===== config.mk =====
export PLATFORM = ihp-sg13g2
export DESIGN_NAME = baseline_a76_fabric
export DESIGN_NICKNAME = d
export VERILOG_FILES = /design/src/rtl/baseline_a76_pkg.sv /design/src/rtl/baseline_a76_debounce.sv /design/src/rtl/baseline_a76_fabric.sv
export SDC_FILE = /design/constraint.sdc
export NUM_CORES = 1
export LEC_CHECK = 0
export BUFFER_PORTS_ARGS = -buffer_cell sg13g2_buf_2
export CAP_MARGIN = 0
export CORE_MARGIN = 20
export CORE_UTILIZATION = 30
export DETAILED_ROUTE_END_ITERATION = 8
export PLACE_DENSITY = 0.53
export SLEW_MARGIN = 20
export SYNTH_ARGS = -nofsm -noshare
export SYNTH_HDL_FRONTEND = slang
export SYNTH_SLANG_ARGS = --single-unit
export TNS_END_PERCENT = 10

===== constraint.sdc =====
create_clock -name pll_refclk_100 -period 1.38 [get_ports pll_refclk_100]
set_clock_uncertainty 0.15 [all_clocks]
set_input_delay 0.207 -clock pll_refclk_100 [delete_from_list [all_inputs] [get_ports pll_refclk_100]]
set_output_delay 0.207 -clock pll_refclk_100 [all_outputs]
set_load 0.01 [all_outputs]

===== src/rtl/baseline_a76_pkg.sv =====
// Shared widths and default parameter values for the baseline_a76 fabric control block.
package baseline_a76_pkg;

    localparam int IO_W                = 4;
    localparam int RST_CNT_W           = 10;

    localparam int DEF_RST_HOLD_CYCLES = 64;
    localparam int DEF_DEBOUNCE_CYCLES = 16;
    localparam int DEF_HEARTBEAT_DIV   = 50_000_000;

    typedef logic [IO_W-1:0] io_t;

endpackage


===== src/rtl/baseline_a76_debounce.sv =====
// One-bit 2-FF synchronizer followed by a stability counter; also flags accepted 0->1 changes.
module baseline_a76_debounce
    import baseline_a76_pkg::*;
#(
    parameter int DEBOUNCE_CYCLES = DEF_DEBOUNCE_CYCLES
) (
    input  logic clk,
    input  logic rst,
    input  logic din,
    output logic value,
    output logic rise
);

    localparam int              CNT_W = $clog2(DEBOUNCE_CYCLES + 1);
    localparam logic [CNT_W-1:0] LIMIT = CNT_W'(DEBOUNCE_CYCLES);

    logic             sync_p0;
    logic             sync_p1;
    logic [CNT_W-1:0] cnt;
    logic             accept;

    // The accepted value flips on the cycle the counter is seen at LIMIT with the change still present.
    assign accept = (sync_p1 != value) && (cnt == LIMIT);
    assign rise   = accept && sync_p1;

    always_ff @(posedge clk) begin
        if (rst) begin
            sync_p0 <= 1'b0;
            sync_p1 <= 1'b0;
            cnt     <= '0;
            value   <= 1'b0;
        end else begin
            // stage p0 -> p1: metastability filter
            sync_p0 <= din;
            sync_p1 <= sync_p0;
            if (sync_p1 == value) begin
                cnt <= '0;
            end else if (accept) begin
                value <= sync_p1;
                cnt   <= '0;
            end else begin
                cnt <= cnt + CNT_W'(1);
            end
        end
    end

endmodule


===== src/rtl/baseline_a76_fabric.sv =====
// Fabric control: reset-release sequencer, debounced switches/buttons and the four user LEDs.
// Optional LED 0 heartbeat is built when BASELINE_A76_HEARTBEAT_EN is defined.
module baseline_a76_fabric
    import baseline_a76_pkg::*;
#(
    parameter int RST_HOLD_CYCLES = DEF_RST_HOLD_CYCLES,
    parameter int DEBOUNCE_CYCLES = DEF_DEBOUNCE_CYCLES,
    parameter int HEARTBEAT_DIV   = DEF_HEARTBEAT_DIV
) (
    input  logic            pll_refclk_100,
    input  logic            system_reset,
    input  logic            fpga_reset_n,
    input  logic [IO_W-1:0] fpga_user_switches,
    input  logic [IO_W-1:0] fpga_user_push_buttons,
    output logic [IO_W-1:0] fpga_user_leds,
    output logic            sys_clk_100_reset_n
);

    localparam logic [RST_CNT_W-1:0] HOLD = RST_CNT_W'(RST_HOLD_CYCLES);

    logic                 rst_sync_p0;
    logic                 rst_sync_p1;
    logic                 seq_clear;
    logic                 logic_rst;
    logic [RST_CNT_W-1:0] rst_cnt;
    io_t                  sw_value;
    io_t                  sw_rise_unused;
    io_t                  btn_value_unused;
    io_t                  btn_rise;
    io_t                  led_state;
    io_t                  led_next;

    assign seq_clear = system_reset || !rst_sync_p1;
    // Everything downstream of the sequencer stays cleared until the exported reset deasserts.
    assign logic_rst = system_reset || !sys_clk_100_reset_n;

    always_ff @(posedge pll_refclk_100) begin
        if (system_reset) begin
            rst_sync_p0 <= 1'b1;
            rst_sync_p1 <= 1'b1;
        end else begin
            // stage p0 -> p1: board warm-reset synchronizer
            rst_sync_p0 <= fpga_reset_n;
            rst_sync_p1 <= rst_sync_p0;
        end
    end

    always_ff @(posedge pll_refclk_100) begin
        if (seq_clear) begin
            rst_cnt             <= '0;
            sys_clk_100_reset_n <= 1'b0;
        end else begin
            if (rst_cnt != HOLD) begin
                rst_cnt <= rst_cnt + RST_CNT_W'(1);
            end
            sys_clk_100_reset_n <= (rst_cnt == HOLD);
        end
    end

    for (genvar i = 0; i < IO_W; i++) begin : g_inputs
        baseline_a76_debounce #(
            .DEBOUNCE_CYCLES(DEBOUNCE_CYCLES)
        ) u_sw (
            .clk  (pll_refclk_100),
            .rst  (logic_rst),
            .din  (fpga_user_switches[i]),
            .value(sw_value[i]),
            .rise (sw_rise_unused[i])
        );

        baseline_a76_debounce #(
            .DEBOUNCE_CYCLES(DEBOUNCE_CYCLES)
        ) u_btn (
            .clk  (pll_refclk_100),
            .rst  (logic_rst),
            .din  (fpga_user_push_buttons[i]),
            .value(btn_value_unused[i]),
            .rise (btn_rise[i])
        );
    end

`ifdef BASELINE_A76_HEARTBEAT_EN
    localparam int               HB_W    = $clog2(HEARTBEAT_DIV);
    localparam logic [HB_W-1:0]  HB_LAST = HB_W'(HEARTBEAT_DIV - 1);

    logic [HB_W-1:0] hb_cnt;
    logic            hb_tick;
    logic            unused_led0;

    assign hb_tick     = (hb_cnt == HB_LAST);
    assign unused_led0 = led_state[0] ^ sw_value[0];

    always_ff @(posedge pll_refclk_100) begin
        if (logic_rst || hb_tick) begin
            hb_cnt <= '0;
        end else begin
            hb_cnt <= hb_cnt + HB_W'(1);
        end
    end
`else
    logic unused_hb_cfg;
    assign unused_hb_cfg = (HEARTBEAT_DIV > 1);
`endif

    always_comb begin
        led_next = led_state ^ sw_value;
`ifdef BASELINE_A76_HEARTBEAT_EN
        led_next[0] = hb_tick ? ~fpga_user_leds[0] : fpga_user_leds[0];
`endif
    end

    always_ff @(posedge pll_refclk_100) begin
        if (logic_rst) begin
            led_state      <= '0;
            fpga_user_leds <= '0;
        end else begin
            // stage: LED output register
            led_state      <= led_state ^ btn_rise;
            fpga_user_leds <= led_next;
        end
    end

endmodule


* Yosys cells after proc, flatten, opt, wreduce, memory -nomap -nowiden
Cells that the tools add are included.
Word-level totals: word-level logic and storage cells 115, flip-flop bits (word level) 85, output and inout bits 5
Cells by class: reductions and logical operators 32, add/subtract/negate cells 9, bitwise operators 10, equal/unequal tests 26
Operators by type and width (count):
- $add 5x1->5 const B | 8
- $eq 5x5->1 const B | 8
- $reduce_or 3->1 | 8
- $reduce_and 2->1 | 8
- $logic_and 1x1->1 | 12
- $add 10x1->10 const B | 1
- $eq 10x7->1 const B | 1
- $ne 10x7->1 const B | 1
- $eq 1x1->1 | 8
- $ne 1x1->1 | 8
- $not 1->1 | 8
- $xor 4x4->4 | 2
- $logic_not 1->1 | 2
- $logic_or 1x1->1 | 2

* Logic depth before layout (Yosys ltp)
Gate-level depths: netlist of the first run.
depth in word-level cells 4, depth in mapped cells 5, mapped depth without buffers 3

* Hierarchy
Synthesis of the first run repeated with hierarchy kept, for this count alone.
Unflattened totals: cells, all modules 368, area, all modules 7143.3 µm²
By module, submodules not included:
- baseline_a76_debounce | seq. area each 391.9 µm², instances 8, area each 676.8 µm², cells an instance 35
- baseline_a76_fabric | seq. area each 1028.8 µm², instances 1, area each 1729.1 µm², cells an instance 88

* Worst setup path after synthesis of the first run
No wires, ideal clock.
kind flip-flop to flip-flop, start point register rst_cnt[4], end point register sys_clk_100_reset_n, data arrival time 0.746 ns, setup slack 0.367 ns, data required time 1.113 ns, cell stages (with the launch flop) 4, path through dfrbpq_1 or4_1 nor4_2 and2_1
On the way: cells in the longest elaborated chain, start to end 1
RTL lines:
- start: declaration | RTL line baseline_a76_fabric.sv:25 | logic [RST_CNT_W-1:0] rst_cnt;
- start signal: assignment | RTL line baseline_a76_fabric.sv:54 | rst_cnt <= rst_cnt + RST_CNT_W'(1);
- $eq 10x7->1 | RTL line baseline_a76_fabric.sv:56 | sys_clk_100_reset_n <= (rst_cnt == HOLD);
- end signal: assignment | RTL line baseline_a76_fabric.sv:56
- end: declaration | RTL line baseline_a76_fabric.sv:16 | output logic sys_clk_100_reset_n
No other way between the ends. A chain may end at the register's enable or synchronous reset.

* Worst setup path in the final report of the first run
start point input system_reset, end point register g_inputs[0].u_sw.cnt[0]
On the way: cells in the longest elaborated chain, start to end 2
RTL lines:
- start: declaration | RTL line baseline_a76_fabric.sv:11 | input logic system_reset,
- $logic_or 1x1->1 | RTL line baseline_a76_fabric.sv:35 | assign logic_rst = system_reset || !sys_clk_100_reset_n;
- $reduce_or 3->1 (no source line)
- end signal: assignment | RTL line baseline_a76_debounce.sv:42 | cnt <= cnt + CNT_W'(1);
- end: declaration | RTL line baseline_a76_debounce.sv:19 | logic [CNT_W-1:0] cnt;
No other way between the ends.

==> impl_metrics.tcl, run 1 <==
set metrics [dict create \
    arrival_ns 1.24 \
    track_usage_pct 3.59 \
    path_buf_inv 3 \
    ioPinCount 16 \
    ir_worst_vdd_uv 9510 \
    leakagePower_nw 907 \
    slew_headroom_pct 89.7 \
    nFillCells 1388 \
    worstSetupEndpointType "flop" \
    taps 0 \
    slowest_stage "dlygate4sd3_1" \
    synth_area_sq_mm 0.00706 \
    finalPower_mw 5.97 \
    antenna_found_initial 0 \
    ys_warn_count 1 \
    drtAntennaViolNets 0 \
    diodes 0 \
    core-area_sq_mm 0.0226 \
    setup-violations-final 0 \
    cts_buffer_depth 2 \
    drive_gt1_share_pct 6.63 \
    rsz0062_at_grt "no" \
    wirelength_microns 8930 \
    drtIter0Drc 70 \
    startpoint_type "primary input" \
    hold_viol 0 \
    fanout_violations 1 \
    drt_first_pass_iters 4 \
    drc 0 \
    synth_top_cell_by_area "dfrbpq_1" \
    rows 39 \
    fmax_ghz 0.810 \
    cp_max_fo 6 \
    path_cells "dlygate4sd3_1 > buf_2 > nor2b_1 > buf_1 > nand2_1 > nor3_1" \
    cpLargestDelayFamily "buffers and inverters" \
    synthTopCellsByArea "dfrbpq_1 (59%), xor2_1 (5.3%), nor2_1 (4.7%)" \
    p_per_area_mw_per_mm2 678 \
    grt_max_degree 17 \
    start_util_pct 31.3 \
    clk_latency_ns 0.29 \
    synthCells 372 \
    hold_path_class "flop to flop" \
    whs_ns 0.0996 \
    die_w_microns 193 \
    fin_nets 515 \
    root_buffer "buf_8" \
    tritoncts "built" \
    crit_type "primary input to flop" \
    syn-mean-instance-area_sq_um 19.0 \
    slew_violations 0 \
    vias 2559 \
    routed_via_density 4.99 \
    max_cap_violations 0 \
    multiInputGateArea_sq_mm 0.00273 \
    die_area_sq_mm 0.0374 \
    overflow 0 \
    regArea_sq_mm 0.00416 \
    yosysSeqAreaShare_pct 59.0 \
    final_util_pct 39.0 \
    worst-slew-pin-transition_ns 0.257 \
    worstPathRequired_ns 1.38 \
    first_global_vias 2797 \
    grt_pass1_wl_microns 15500 \
    cts_htree_levels 4 \
    path_clk_slew_ns 0.03 \
    numPortBuffers 15 \
    wl_per_cell_microns 17.4 \
    violations "fanout limit" \
    layout-area-overhead-vs-synth_pct 24.5 \
    synth_top_area_share_pct 59.0 \
    die_h_microns 193 \
    ys_seq_elements 85 \
    setup_tns_ns 0 \
    ys_types 28 \
    globalplace.congestion 0.469 \
    cts_buffers 17 \
    period_share_pct 89.5 \
    max_stage_delay_ns 0.36 \
    dp_hpwl_microns 6430 \
    min_period_ns 1.24 \
    clock-sinks 85 \
    outcome "finished, violations left" \
]
-- registers in the layout (all words and copies together), names as in the netlist --
signal and flops:
rst_cnt 10, sys_clk_100_reset_n 1, g_inputs.u_btn.cnt 20, g_inputs.u_sw.value 4
g_inputs.u_btn.value 4, rst_sync_p0 1, g_inputs.u_sw.cnt 20, rst_sync_p1 1
g_inputs.u_btn.sync_p0 4, led_state 4, g_inputs.u_btn.sync_p1 4, g_inputs.u_sw.sync_p1 4
fpga_user_leds 4, g_inputs.u_sw.sync_p0 4
-- path summary, 6_finish.rpt --
kind,slack [ns],cells past startpoint,endpoint,startpoint
max,0.14,6,g_inputs[0].u_sw.cnt[0]$_SDFF_PP0_,system_reset
min,0.1,1,g_inputs[2].u_sw.sync_p1$_SDFF_PP0_,g_inputs[2].u_sw.sync_p0$_SDFF_PP0_
max reg2reg,0.23,3,led_state[3]$_SDFF_PP0_,g_inputs[3].u_btn.cnt[1]$_SDFF_PP0_
min reg2reg,0.1,1,g_inputs[2].u_sw.sync_p1$_SDFF_PP0_,g_inputs[2].u_sw.sync_p0$_SDFF_PP0_
-- placed cells by master, fill, tap and decap left out, types with 14 or more instances in the layout --
cell / instances
a21oi_1: 16
and2_1: 32
buf_16: 16
buf_2: 16
dfrbpq_1: 85
inv_1: 29
mux2_1: 15
nand2_1: 18
nand3_1: 19
nor2_1: 46
nor3_1: 22
or3_1: 16
tiehi: 85
xnor2_1: 14
xor2_1: 26
-- area by class of cell --
cell class	count	area share, %
flip-flops and latches	85	47.3
multi-input cells	263	31.1
clock buffers	17	8.52
tie cells	85	7.01
repair buffers	34	4.27
inverters	18	1.11
clock inverters	11	0.681
-- metrics by stage --
step,worst slack [ns],std cells,cell area (sq um)
after floorplan,0.367,456,7670
final,0.145,513,8800
after global routing,0.0284,513,8800
after detailed placement,0.196,474,7810
after CTS,0.129,513,8800
after global placement,0.233,474,7810
-- metal layers --
metal	routed length [microns]	vias to the layer above	global-route usage, %
Metal4	41	0	0
Metal2	4970	1052	8.76
Metal5	0	-	0
Metal1	-	1496	-
Metal3	3910	11	5.90
-- power breakdown --
group | internal [mW] | switching [mW]
combinational | 0.0331 | 0.0419
clock | 1.76 | 0.788
sequential | 3.34 | 0.00645
total | 5.13 | 0.837
-- Yosys cell counts --
cell type  instances
dfrbpq_1          85
nor2_1            46
and2_1            32
xor2_1            26
nor3_1            22
nand3_1           19
inv_1             18
nand2_1           18
a21oi_1           16
or3_1             16
mux2_1            15
xnor2_1           14
nand2b_1          11
o21ai_1           10
nor4_1             4
or2_1              4
a221oi_1           2
buf_1              2
nand3b_1           2
nor2b_1            2
and4_1             1
buf_2              1
buf_4              1
buf_8              1
nand4_1            1
nor4_2             1
or4_1              1
tiehi              1
-- timing repair --
item | 4_1_cts | 5_1_grt
endpoints found under the hold margin | 10 | 0
resized for setup | 0 | 0
setup buffers | 0 | 0
hold buffers | 11 | 0
-- logic make-up (layout without fill, tap and decap cells) --
kind of cell / Yosys count / count (layout) / synth area share (%)
buf+inv: 23 / 80 / 2.26
xor+xnor: 40 / 40 / 8.22
simple gates: 180 / 180 / 22.9
other cells: 1 / 85 / 0.103
mux: 15 / 15 / 3.85
compound gates: 28 / 28 / 3.75
flops: 85 / 85 / 59.0
(Power assumes the default switching activity.)
==> run 2, diff against run 1 <==
CTS_BUF_LIST = sg13g2_buf_4   (was not set)
==> run 2 against run 1 <==
Against the previous run:
- the flow still finishes with violations (fanout limit)
- wire length is 0.60% lower
- non-clock buffer count stayed put
- maximum frequency is 0.52% lower
- via count is 0.86% lower
- worst hold slack better by 0.0096 ns
- global-route usage hardly changed
- clock power is 59% lower
- die area stayed put
- final cell count stayed put
- register-to-register slack hardly changed
- combinational power hardly changed
- critical path type unchanged
- critical endpoint unchanged
- largest cell class unchanged
- highest routed layer unchanged
==> impl_metrics.tcl, run 2 (same netlist as run 1, synthesis figures left out) <==
set metrics [dict create \
    cp-startpoint "system_reset" \
    drc 0 \
    drtAntennaViolNets 0 \
    cts_buffer_depth 2 \
    grt_max_degree 17 \
    setup-violations-final 0 \
    rr_startpoint "g_inputs[3].u_btn.cnt[1]$_SDFF_PP0_" \
    path_buf_inv 3 \
    cp_max_fo 6 \
    max_stage_delay_ns 0.36 \
    grt_pass1_wl_microns 15400 \
    fin_ws_ns 0.138 \
    diodes 0 \
    crit_type "primary input to flop" \
    cpLargestDelayFamily "buffers and inverters" \
    violations "fanout limit" \
    routed_via_density 4.95 \
    path_cells "dlygate4sd3_1 > buf_2 > nor2b_1 > buf_1 > nand2_1 > nor3_1" \
    die_area_sq_mm 0.0374 \
    globalplace.congestion 0.469 \
    drtIter0Drc 74 \
    rsz0062_at_grt "no" \
    first_global_vias 2802 \
    wirelength_microns 8870 \
    worst-slew-pin-transition_ns 0.257 \
    taps 0 \
    outcome "finished, violations left" \
    min_period_ns 1.24 \
    drt_first_pass_iters 6 \
    start_util_pct 31.3 \
    numPortBuffers 15 \
    cts_htree_levels 4 \
    vias 2537 \
    antenna_found_initial 0 \
    slew_headroom_pct 89.7 \
    preCtsSetupSlack_ns 0.196 \
    ir_worst_vdd_uv 5040 \
    worstSetupEndpointType "flop" \
    clk_latency_ns 0.29 \
    fin_nets 515 \
    layout-area-overhead-vs-synth_pct 17.4 \
    overflow 0 \
    hp-start "g_inputs[2].u_sw.sync_p0$_SDFF_PP0_" \
    rows 39 \
    tritoncts "built" \
    hold_viol 0 \
    cts_resized 0 \
    clock-sinks 85 \
    reg_top3 "g_inputs.u_btn.cnt (20), g_inputs.u_sw.cnt (20), rst_cnt (10)" \
    root_buffer "buf_4" \
    fmax_ghz 0.805 \
    startpoint_type "primary input" \
    path_clk_slew_ns 0.05 \
    die_w_microns 193 \
    p_per_area_mw_per_mm2 535 \
    slew_violations 0 \
    period_share_pct 90.0 \
    worstPathRequired_ns 1.38 \
    max_cap_violations 0 \
    wl_per_cell_microns 17.3 \
    slowest_stage "dlygate4sd3_1" \
    leakagePower_nw 921 \
    setup_tns_ns 0 \
    dp_hpwl_microns 6430 \
    cts_buffers 17 \
    track_usage_pct 3.55 \
    final_cell_mix "dfrbpq_1 (85), tiehi (85), nor2_1 (46)" \
    core-area_sq_mm 0.0226 \
    hold_path_class "flop to flop" \
    die_h_microns 193 \
    arrival_ns 1.24 \
    drive_gt1_share_pct 6.63 \
    ioPinCount 16 \
    fanout_violations 1 \
]
-- run 2: report_power, final --
group          switching [mW]  internal, mW
clock                   0.561         0.473
sequential            0.00645          3.32
combinational          0.0418        0.0331
total                   0.609          3.83
-- run 2: per-stage QoR --
stage          utilization [%]  hold WS [ns]  power (mW)  instance area, sq um  std cells
3_3_place_gp              34.6        0.0986        3.43                  7810        474
3_5_place_dp              34.6         0.101        3.43                  7810        474
5_1_grt                   36.7         0.124        4.60                  8290        513
2_1_floorplan                -        0.0940        3.41                  7670        456
6_report                  36.7         0.109        4.44                  8290        513
4_1_cts                   36.7         0.111        4.49                  8290        513
-- run 2: timing repair --
item,CTS,global route
setup buffers,0,0
hold buffers,11,0
endpoints found under the hold margin,10,0
-- run 2: cell type report --
type / instances / area (sq um)
sequential: 85 / 4160
fill: 1422 / 14300
clock buffer: 17 / 247
timing repair buffer: 34 / 376
clock inverter: 11 / 59.9
inverter: 18 / 98.0
tie: 85 / 617
multi-input combinational: 263 / 2730
-- run 2: worst paths after layout --
check | endpoint | slack, ns | cells past startpoint
setup / recovery | g_inputs[0].u_sw.cnt[0]$_SDFF_PP0_ | 0.14 | 6
hold / removal | g_inputs[2].u_sw.sync_p1$_SDFF_PP0_ | 0.11 | 1
setup reg to reg | led_state[3]$_SDFF_PP0_ | 0.23 | 3
hold reg to reg | g_inputs[2].u_sw.sync_p1$_SDFF_PP0_ | 0.11 | 1
-- run 2: routing by layer --
layer	GRT usage [%]	vias up	wire, microns
Metal5	0	-	0
Metal4	0	0	10
Metal3	5.87	3	3970
Metal2	8.60	1046	4900
Metal1	-	1488	-
==> run 3, diff against run 2 <==
BUFFER_PORTS_ARGS = -buffer_cell sg13g2_buf_1   (was -buffer_cell sg13g2_buf_2)
REMOVE_ABC_BUFFERS = 1   (was not set)
==> run 3 against run 2 <==
Against the previous run:
- the flow still finishes with violations (fanout limit)
- utilization barely moved
- flip-flop and latch count did not move
- clock power barely moved
- critical endpoint is now g_inputs[2].u_btn.cnt[4]$_SDFF_PP0_
- combinational power fell by 4.8%
- maximum frequency fell by 3.8%
- highest routed layer unchanged
- largest power group unchanged
- count of clock-buffer cells in the layout did not move
==> impl_metrics.tcl, run 3 (same netlist as run 1, synthesis figures left out) <==
set metrics [dict create \
    outcome "finished, violations left" \
    violations "fanout limit" \
    setup_tns_ns 0 \
    layout-area-overhead-vs-synth_pct 17.5 \
    fanout_violations 1 \
    overflow 0 \
    antenna_found_initial 0 \
    worst-slew-pin-transition_ns 0.266 \
    ioPinCount 16 \
    start_util_pct 31.3 \
    reg_top3 "g_inputs.u_btn.cnt (20), g_inputs.u_sw.cnt (20), rst_cnt (10)" \
    drc 0 \
    clock-sinks 85 \
    cts_resized 0 \
    wl_metal2_microns 4890 \
    core-area_sq_mm 0.0226 \
    max_cap_violations 0 \
    rows 39 \
    dp_hpwl_microns 6240 \
    setup-violations-final 0 \
    p_per_area_mw_per_mm2 535 \
    period_share_pct 93.5 \
    ir_worst_vdd_uv 3870 \
    cts_buffers 17 \
    wl_per_cell_microns 17.2 \
    worstSetupEndpointType "flop" \
    die_w_microns 193 \
    die_h_microns 193 \
    multiInputGateArea_sq_mm 0.00273 \
    cp_max_fo 8 \
    root_buffer "buf_4" \
    track_usage_pct 3.51 \
    metal3WireLength_microns 3940 \
    preCtsSetupSlack_ns 0.158 \
    rsz0062_at_grt "no" \
    slew_violations 0 \
    final_cell_mix "dfrbpq_1 (85), tiehi (85), nor2_1 (46)" \
    slowest_stage "dlygate4sd3_1" \
    taps 0 \
    die_area_sq_mm 0.0374 \
    max_stage_delay_ns 0.36 \
    fin_nets 516 \
    globalplace.congestion 0.478 \
    grt_max_degree 17 \
    nFillCells 1450 \
    worstPathRequired_ns 1.38 \
    fmax_ghz 0.775 \
    slew_headroom_pct 89.4 \
    crit_type "primary input to flop" \
    placed_cell_area_sq_mm 0.00781 \
    routed_via_density 5.01 \
    path_cells "dlygate4sd3_1 > buf_1 > nor2b_1 > buf_8 > buf_2 > nand2_1 > nor3_1" \
    grt_pass1_wl_microns 15100 \
    path_clk_slew_ns 0.05 \
    finalPower_mw 4.44 \
    wirelength_microns 8850 \
    vias 2575 \
    dp.cells 475 \
    startpoint_type "primary input" \
    arrival_ns 1.29 \
    clk_latency_ns 0.29 \
    drtIter0Drc 73 \
    drtAntennaViolNets 0 \
    drive_gt1_share_pct 4.09 \
    min_period_ns 1.29 \
    fin_ws_ns 0.0898 \
    tritoncts "built" \
    leakagePower_nw 912 \
    dr_wl_metal4_microns 29 \
    hold_viol 0 \
    numPortBuffers 15 \
    cts_htree_levels 4 \
    first_global_vias 2711 \
    regArea_sq_mm 0.00416 \
    final_cells 514 \
    hold_path_class "flop to flop" \
    cts_buffer_depth 2 \
    stdcell_area_sq_mm 0.00830 \
    diodes 0 \
    drt_first_pass_iters 4 \
]
## run 3: changes by cell type in the layout (fill, tap and decap cells not counted)
cell / delta
buf_2: -15
buf_4: +1
buf_1: +14
buf_8: +1
## run 3: per-stage QoR
step	hold slack, ns	utilization (%)
after floorplan	0.0940	-
after global placement	0.0970	34.6
after detailed placement	0.0966	34.6
after CTS	0.114	36.8
after global routing	0.118	36.8
final	0.111	36.8
## run 3: cell type report
| cell class | count | area share, % |
|---|---|---|
| sequential | 85 | 50.2 |
| timing repair buffer | 35 | 4.57 |
| multi-input combinational | 263 | 32.9 |
| clock buffer | 17 | 2.97 |
| inverter | 18 | 1.18 |
| clock inverter | 11 | 0.722 |
| tie | 85 | 7.43 |
## run 3: per-layer routing
metal	up-vias	track usage, %	part of all wire (%)
Metal5	-	0	0
Metal4	0	0	0.33
Metal3	11	5.98	44
Metal2	1068	8.30	55
Metal1	1496	-	-
## run 3: report_power, final
group / internal [mW] / switching (mW) / total [mW]
combinational: 0.0303 / 0.0411 / 0.0714
sequential: 3.32 / 0.00661 / 3.33
clock: 0.473 / 0.566 / 1.04
total: 3.83 / 0.613 / 4.44
## run 3: worst paths after layout
check                                            start                              endpoint  slack [ns]  cells after the start
setup / recovery                          system_reset   g_inputs[2].u_btn.cnt[4]$_SDFF_PP0_        0.09                      7
hold / removal    g_inputs[3].u_btn.sync_p0$_SDFF_PP0_  g_inputs[3].u_btn.sync_p1$_SDFF_PP0_        0.11                      1
setup reg to reg   g_inputs[1].u_btn.cnt[1]$_SDFF_PP0_               led_state[1]$_SDFF_PP0_        0.21                      3
hold reg to reg   g_inputs[3].u_btn.sync_p0$_SDFF_PP0_  g_inputs[3].u_btn.sync_p1$_SDFF_PP0_        0.11                      1
## run 3: critical path, delay by kind of cell
kind          cells  cell delay [ns]
buf+inv           4             0.70
simple gates      3             0.38
## run 3: timing repair
| action | CTS | global route |
|---|---|---|
| hold endpoints to repair | 10 | 0 |
| hold buffers | 11 | 0 |
| setup buffers | 0 | 0 |
